File: config.mk
export PLATFORM = asap7
export DESIGN_NAME = svc_rv_mem_arbiter
export DESIGN_NICKNAME = d
export VERILOG_FILES = /design/src/rtl/svc_rv_mem_arbiter.sv
export SDC_FILE = /design/constraint.sdc
export NUM_CORES = 1
export LEC_CHECK = 0
export BUFFER_PORTS_ARGS = -buffer_cell BUFx2_ASAP7_75t_R
export CAP_MARGIN = 30
export CORE_MARGIN = 1.5
export CORE_UTILIZATION = 35
export CORNER = BC
export CTS_CLUSTER_DIAMETER = 20
export DETAILED_ROUTE_END_ITERATION = 7
export PLACE_DENSITY = 0.76
export SLEW_MARGIN = 20
export SYNTH_ARGS = -nofsm -noshare
export SYNTH_HDL_FRONTEND = slang
export SYNTH_SLANG_ARGS = --single-unit
export TNS_END_PERCENT = 1
File: constraint.sdc
# times in ps, capacitances in fF
create_clock -name clk -period 340 [get_ports clk]
set_clock_uncertainty 15 [all_clocks]
set_input_delay 34 -clock clk [delete_from_list [all_inputs] [get_ports clk]]
set_output_delay 34 -clock clk [all_outputs]
set_load 3 [all_outputs]
File: src/rtl/svc_rv_mem_arbiter.sv
// svc_rv_mem_arbiter
// Shares one in-order memory read channel between instruction fetch (I) and
// data load (D). Load requests have priority. A starvation counter forces an
// I grant after STARVE_MAX consecutive D grants while I is waiting. A small
// owner FIFO records who issued each outstanding read, so that every in-order
// response is routed back to its owner. A pipeline flush discards the fetch
// responses that are still in flight.
//
// Ports:
//   clk, rst_n                       clock, asynchronous active-low reset
//   i_arvalid/i_arready/i_araddr     fetch request channel
//   i_rvalid/i_rdata                 fetch response channel
//   i_flush                          discard fetch responses in flight
//   d_arvalid/d_arready/d_araddr     load request channel
//   d_rvalid/d_rdata                 load response channel
//   m_arvalid/m_arready/m_araddr     shared memory request channel
//   m_rvalid/m_rdata                 shared memory response channel (in order)
//   outstanding                      number of reads in flight (registered)
//   err                              sticky: response arrived with none in flight
module svc_rv_mem_arbiter #(
    parameter int unsigned DEPTH      = 4,
    parameter int unsigned STARVE_MAX = 4
) (
    input  logic                         clk,
    input  logic                         rst_n,
    input  logic                         i_arvalid,
    output logic                         i_arready,
    input  logic [31:0]                  i_araddr,
    output logic                         i_rvalid,
    output logic [31:0]                  i_rdata,
    input  logic                         i_flush,
    input  logic                         d_arvalid,
    output logic                         d_arready,
    input  logic [31:0]                  d_araddr,
    output logic                         d_rvalid,
    output logic [31:0]                  d_rdata,
    output logic                         m_arvalid,
    input  logic                         m_arready,
    output logic [31:0]                  m_araddr,
    input  logic                         m_rvalid,
    input  logic [31:0]                  m_rdata,
    output logic [$clog2(DEPTH+1)-1:0]   outstanding,
    output logic                         err
);

    localparam int unsigned PTR_W = $clog2(DEPTH);
    localparam int unsigned CNT_W = $clog2(DEPTH + 1);
    localparam int unsigned STV_W = $clog2(STARVE_MAX + 1);

    // One owner-FIFO slot: who issued the read and whether its data is dropped
    typedef struct packed {
        logic owner_d;
        logic discard;
    } owner_entry_t;

    owner_entry_t           fifo_q [DEPTH];
    logic [PTR_W-1:0]       wr_ptr_q;
    logic [PTR_W-1:0]       rd_ptr_q;
    logic [STV_W-1:0]       starve_q;

    logic                   full_c;
    logic                   empty_c;
    logic                   sel_d_c;
    logic                   sel_i_c;
    logic                   push_c;
    logic                   pop_c;
    owner_entry_t           head_c;

    // Arbitration, request routing and response routing
    always_comb begin
        full_c    = (outstanding == CNT_W'(DEPTH));
        empty_c   = (outstanding == CNT_W'(0));
        sel_d_c   = d_arvalid && (!i_arvalid || (starve_q < STV_W'(STARVE_MAX)));
        sel_i_c   = !sel_d_c && i_arvalid;

        m_arvalid = (i_arvalid || d_arvalid) && !full_c;
        m_araddr  = sel_d_c ? d_araddr : i_araddr;
        d_arready = sel_d_c && !full_c && m_arready;
        i_arready = sel_i_c && !full_c && m_arready;
        push_c    = m_arvalid && m_arready;

        // A response with nothing in flight is an error, never a pop
        pop_c     = m_rvalid && !empty_c;
        head_c    = fifo_q[rd_ptr_q];
        d_rvalid  = pop_c && head_c.owner_d;
        // A flush in the pop cycle also suppresses the fetch being returned
        i_rvalid  = pop_c && !head_c.owner_d && !head_c.discard && !i_flush;

        i_rdata   = m_rdata;
        d_rdata   = m_rdata;
    end

    // Owner FIFO storage; flush marks every fetch slot, a push rewrites its slot
    always_ff @(posedge clk or negedge rst_n) begin
        if (!rst_n) begin
            for (int unsigned k = 0; k < DEPTH; k++) begin
                fifo_q[PTR_W'(k)] <= '0;
            end
        end else begin
            if (i_flush) begin
                for (int unsigned k = 0; k < DEPTH; k++) begin
                    if (!fifo_q[PTR_W'(k)].owner_d) begin
                        fifo_q[PTR_W'(k)].discard <= 1'b1;
                    end
                end
            end
            // Later assignment wins: a fetch accepted in the flush cycle survives
            if (push_c) begin
                fifo_q[wr_ptr_q] <= '{owner_d: sel_d_c, discard: 1'b0};
            end
        end
    end

    // Pointers, occupancy and sticky error
    always_ff @(posedge clk or negedge rst_n) begin
        if (!rst_n) begin
            wr_ptr_q    <= '0;
            rd_ptr_q    <= '0;
            outstanding <= '0;
            err         <= 1'b0;
        end else begin
            if (push_c) begin
                wr_ptr_q <= wr_ptr_q + PTR_W'(1);
            end
            if (pop_c) begin
                rd_ptr_q <= rd_ptr_q + PTR_W'(1);
            end
            if (push_c && !pop_c) begin
                outstanding <= outstanding + CNT_W'(1);
            end else if (!push_c && pop_c) begin
                outstanding <= outstanding - CNT_W'(1);
            end
            if (m_rvalid && empty_c) begin
                err <= 1'b1;
            end
        end
    end

    // Starvation counter: counts D grants that bypassed a waiting fetch
    always_ff @(posedge clk or negedge rst_n) begin
        if (!rst_n) begin
            starve_q <= '0;
        end else if (!i_arvalid) begin
            starve_q <= '0;
        end else if (push_c) begin
            if (sel_i_c) begin
                starve_q <= '0;
            end else if (starve_q != STV_W'(STARVE_MAX)) begin
                starve_q <= starve_q + STV_W'(1);
            end
        end
    end

endmodule

==> flow_metrics.tcl, run 1 <==
set metrics [dict create \
    synth_area_sq_um 27.5 \
    min_path_type "input pin to asynchronous set/reset pin" \
    grt_max_degree 38 \
    synth-seq-area-share_pct 26.2 \
    nets 414 \
    maxSlewViolCount 0 \
    gr-total-overflow 0 \
    clkLatencyLatePin_ps 35 \
    postRouteWirelength_um 699 \
    drv_cap 0 \
    synth_top_cell_area_share_pct 26.2 \
    crit_arrival_ps 210 \
    mostFrequentLayoutCells "115 x BUFx2, 37 x AO21x1, 32 x AND2x2" \
    synth_cells 252 \
    start_util_pct 36.1 \
    relSlewSlack_pct 71.5 \
    cts_sinks 19 \
    drive_above_1_share_pct 55.8 \
    grt_pass1_wl_um 1060 \
    drt_iter0_drc 41 \
    hold_violations 0 \
    p_leak_nw 17.7 \
    total_power_uw 474 \
    use_m2_pct 12.2 \
    grt.total_usage_pct 5.79 \
    vias 2243 \
    ant_nets 0 \
    drc 0 \
    synth_area_leaders "DFFASRHQNx1 26%, BUFx2 19%, AO21x1 12%" \
    fin_crit_sh_pct 76.3 \
    period_needed_ps 259 \
    layout_commonest_cell "BUFx2" \
    cts_max_level 1 \
    ir_worst_vdd_mv 3.21 \
    tritoncts "done" \
    synth_seq_cells 19 \
    powerDensity_nw_per_um2 14500 \
    synth_warnings 1 \
    criticalPathCategory "register to output port" \
    viasPerCell 6.00 \
    antennaDiodeCount 0 \
    port_buffers 111 \
    holdBufCountCts 1 \
    use_m3_pct 10.7 \
    grt_util_m4_pct 2.63 \
    firstDrtPassIters 2 \
    setup_violations 0 \
    numCtsBuffers 3 \
    clockBufferDepth 2 \
    worst_setup_path_start_kind "register" \
    rows 32 \
    status "finished, final reports clean" \
    root_buffer "BUFx2" \
    busiest_layer "M2" \
    cp_max_fo 37 \
    rsz0062_at_grt "false" \
    num_io_pins 208 \
    endpoint_kind "output port" \
    die_h_um 11.9 \
    final_util_pct 43.0 \
    syn_area_per_cell_sq_um 0.109 \
    synth_largest_area_cell "DFFASRHQNx1" \
    wl_per_cell_um 1.87 \
    coreArea_sq_um 76.0 \
    clk_pin_slew_ps 26 \
    crit_required_ps 291 \
    fin_tns_setup_ps 0 \
    grt_pass1_vias 2151 \
    dieArea_sq_um 141 \
    post-cts-setup-buffers 0 \
    worst_pin_slew_ps 91.1 \
    syn_to_final_growth_pct 19.2 \
    die_w_um 11.9 \
    synth.distinct_cells 28 \
    fillerInstances 440 \
    fmax_ghz 3.86 \
    routabilityCongestion 0.525 \
    post-dp-hpwl_um 595 \
    cts.repair.resized 0 \
]
## through the flow
step | hold slack, ps | instance area, sq um | instances | setup slack, ps
global route | 0.242 | 32.7 | 374 | 73.9
CTS | 1.31 | 32.7 | 374 | 81.8
global placement | 28.2 | 32.2 | 369 | 116
floorplan | 2.10 | 28.3 | 270 | 158
detailed placement | 28.1 | 32.2 | 369 | 114
finish | 0.427 | 32.7 | 374 | 80.6
## cells by family after synthesis
group | after synthesis | synth area share, %
xor gates and xnor gates | 4 | 2.39
and+or+nand+nor | 68 | 22.9
other | 1 | 0.159
DFF | 19 | 26.2
AOI/OAI and AO/OA | 65 | 23.2
buffers and inverters | 95 | 25.1
## where the power goes
group	switching, mW	total [mW]	internal [mW]	leakage (nW)
combinational	0.109	0.238	0.129	15.1
clock	0.0274	0.0592	0.0318	0.359
sequential	0.0516	0.177	0.126	2.22
total	0.188	0.474	0.287	17.7
## area by class of cell
type | count | area, sq um | share of cell area [%]
sequential | 19 | 7.20 | 22.0
tie | 19 | 0.831 | 2.54
timing repair buffer | 113 | 8.25 | 25.2
clock buffer | 4 | 0.452 | 1.38
tap | 64 | 1.87 | 5.70
multi-input combinational | 137 | 13.3 | 40.7
inverter | 18 | 0.802 | 2.45
## cell usage after synthesis
| master | n |
|---|---|
| OR3x1 | 4 |
| AND4x2 | 1 |
| BUFx6f | 6 |
| AOI21x1 | 3 |
| XNOR2x1 | 1 |
| XOR2x2 | 1 |
| BUFx4f | 1 |
| AND2x2 | 32 |
| NOR2x1 | 9 |
| TIEHIx1 | 1 |
| OA22x2 | 1 |
| AO32x1 | 5 |
| DFFASRHQNx1 | 19 |
| BUFx2 | 70 |
| OR4x1 | 2 |
| AO21x1 | 37 |
| AND2x4 | 1 |
| OAI21x1 | 4 |
| AND3x1 | 4 |
| AND3x4 | 1 |
| INVx2 | 1 |
| NAND2x1 | 10 |
| XNOR2x2 | 2 |
| AND4x1 | 3 |
| OA211x2 | 5 |
| NAND2x2 | 1 |
| OA21x2 | 10 |
| INVx1 | 17 |
## worst paths after layout
path	startpoint	end	slack, ps	cells after the start
worst max-delay path	starve_q[2]$_DFFE_PN0P_	m_araddr[4]	81	4
worst min-delay path	rst_n	outstanding[0]$_DFFE_PN0P_	0.4	2
worst max register to register	outstanding[0]$_DFFE_PN0P_	fifo_q[1]$_DFFE_PN0P_	154	4
worst min register to register	fifo_q[5]$_DFFE_PN0P_	fifo_q[5]$_DFFE_PN0P_	30	1
max in group asynchronous	rst_n	fifo_q[4]$_DFF_PN0_	294	2
min in group clk	i_arvalid	starve_q[0]$_DFFE_PN0P_	1	2
## flip-flops by register name, summed over array words and instances (netlist names)
register / count
err: 1
outstanding: 3
wr_ptr_q: 2
starve_q: 3
fifo_q: 8
rd_ptr_q: 2
## per-layer routing
| layer | wire, um | vias up |
|---|---|---|
| M1 | - | 856 |
| M2 | 248 | 1092 |
| M3 | 279 | 160 |
| M4 | 111 | 106 |
| M5 | 54 | 29 |
| M6 | 5 | 0 |
| M7 | 0 | - |
## worst max-delay path, stage by stage, from the launching register on
cell         delay (ps)
DFFASRHQNx1          54
OA21x2               50
AND2x2               29
AO21x1               17
BUFx2                18
Note: power is estimated with default switching activity, not from simulation.
==> run 2: changes to the inputs <==
==> constraint.sdc (replaced) <==
# times in ps, capacitances in fF
create_clock -name clk -period 255 [get_ports clk]
set_clock_uncertainty 15 [all_clocks]
set_input_delay 25.5 -clock clk [delete_from_list [all_inputs] [get_ports clk]]
set_output_delay 25.5 -clock clk [all_outputs]
set_load 3 [all_outputs]
==> run 2 against run 1 <==
Against the previous run: largest cell class unchanged; critical path depth unchanged; clock power rose by 32%; largest power group unchanged; register-to-register slack got worse by 83 ps.
==> flow_metrics.tcl, run 2 (synthesis gave the netlist of run 1 again) <==
set metrics [dict create \
    rows 32 \
    clkLatencyLatePin_ps 34 \
    drv_cap 0 \
    p_switching_uw 250 \
    drt_iter0_drc 43 \
    crit_required_ps 215 \
    total_power_uw 633 \
    hold_violations 0 \
    post-dp-hpwl_um 604 \
    largestRegisters "fifo_q (8), outstanding (3), starve_q (3)" \
    num_io_pins 208 \
    firstDrtPassIters 3 \
    routabilityCongestion 0.514 \
    drc 0 \
    p_clk_share_pct 12.3 \
    setup_violations 0 \
    wl_per_cell_um 1.90 \
    layout_commonest_cell "BUFx2" \
    mostFrequentLayoutCells "119 x BUFx2, 37 x AO21x1, 32 x AND2x2" \
    comb_power_share_pct 50.4 \
    largest_reg_flops 8 \
    clk_pin_slew_ps 24 \
    syn_to_final_growth_pct 20.8 \
    cts_max_level 1 \
    fin_tns_setup_ps 0 \
    endpoint_kind "output port" \
    p_leak_nw 18.0 \
    whs_ps 1.96 \
    worst_setup_path_start_kind "register" \
    root_buffer "BUFx2" \
    internal_power_uw 384 \
    postRouteWirelength_um 720 \
    criticalPathCategory "register to output port" \
    dieArea_sq_um 141 \
    clockBufferDepth 2 \
    vias 2319 \
    rsz0062_at_grt "false" \
    die_w_um 11.9 \
    cts.repair.resized 0 \
    crit_arrival_ps 198 \
    coreArea_sq_um 76.0 \
    maxSlewViolCount 0 \
    cp_max_fo 27 \
    tritoncts "done" \
    status "finished, final reports clean" \
    grt.total_usage_pct 5.69 \
    regMostFlops "fifo_q" \
    nets 419 \
    grt_pass1_wl_um 1040 \
    wl_m3_um 300 \
    power_frac_seq_pct 37.3 \
    wl_m2_um 252 \
    powerDensity_nw_per_um2 19100 \
    numCtsBuffers 3 \
    ir_worst_vdd_mv 3.74 \
    fmax_ghz 4.19 \
    start_util_pct 36.1 \
    gr-total-overflow 0 \
    min_path_type "input pin to asynchronous set/reset pin" \
    antennaDiodeCount 0 \
    period_needed_ps 239 \
    post-cts-setup-buffers 0 \
    drive_above_1_share_pct 56.5 \
    dr_wl_m4_um 115 \
    die_h_um 11.9 \
    fin_crit_sh_pct 93.7 \
    ant_nets 0 \
    worst_pin_slew_ps 69.0 \
    viasPerCell 6.12 \
    grt_max_degree 38 \
    port_buffers 111 \
    grt_pass1_vias 2118 \
    switching_share_pct 39.4 \
    cts_sinks 19 \
    relSlewSlack_pct 78.5 \
]
## run 2: final cells by class
type	count	area, sq um
flip-flops and latches	19	7.20
fillers	406	42.9
multi-input cells	138	13.4
repair buffers	117	8.60
clock buffers	4	0.452
inverters	18	0.802
well taps	64	1.87
tie cells	19	0.831
## run 2: per-layer routing
layer  part of all wire (%)  up-vias  GRT usage (%)
M3                       42      172           11.1
M5                      6.5       29           2.06
M2                       35     1146           11.5
M7                        0        -              0
M6                     0.69        0          0.636
M4                       16      104           2.95
M1                        -      868              -
## run 2: worst paths after layout
| path | slack, ps | to | startpoint | cells after the start |
|---|---|---|---|---|
| worst max-delay path | 16 | m_araddr[4] | starve_q[2]$_DFFE_PN0P_ | 4 |
| worst min-delay path | 2 | rd_ptr_q[1]$_DFFE_PN0P_ | rst_n | 3 |
| worst max register to register | 71 | starve_q[2]$_DFFE_PN0P_ | outstanding[0]$_DFFE_PN0P_ | 4 |
| worst min register to register | 31 | fifo_q[5]$_DFFE_PN0P_ | fifo_q[5]$_DFFE_PN0P_ | 1 |
| max in group asynchronous | 206 | fifo_q[4]$_DFF_PN0_ | rst_n | 3 |
| min in group clk | 6 | fifo_q[0]$_DFF_PN0_ | i_flush | 4 |
## run 2: critical path: stages, from the launching register on
cell         delay [ps]
DFFASRHQNx1          56
OAI21x1              38
BUFx6f               29
AO21x1               18
BUFx2                17
## run 2: power by group through the flow
stage	logic [mW]	registers, mW	clock network [mW]
detailed placement	0.318	0.240	0
finish	0.319	0.236	0.0779
CTS	0.321	0.236	0.0788
floorplan	0.337	0.201	0
global placement	0.315	0.239	0
global route	0.334	0.241	0.0813
## run 2: repair_timing
action	in CTS	in global routing
setup endpoints to repair	0	1
hold buffers	5	0
endpoints found under the hold margin	24	0
## run 2: metrics by stage
stage	setup WS (ps)	instance area, sq um	util [%]	std cells
after floorplan	78.0	28.3	-	270
after global placement	46.6	32.3	42.4	369
after detailed placement	46.6	32.3	42.4	369
after CTS	8.72	33.1	43.5	378
after global routing	5.68	33.2	43.6	379
final	16.1	33.2	43.6	379
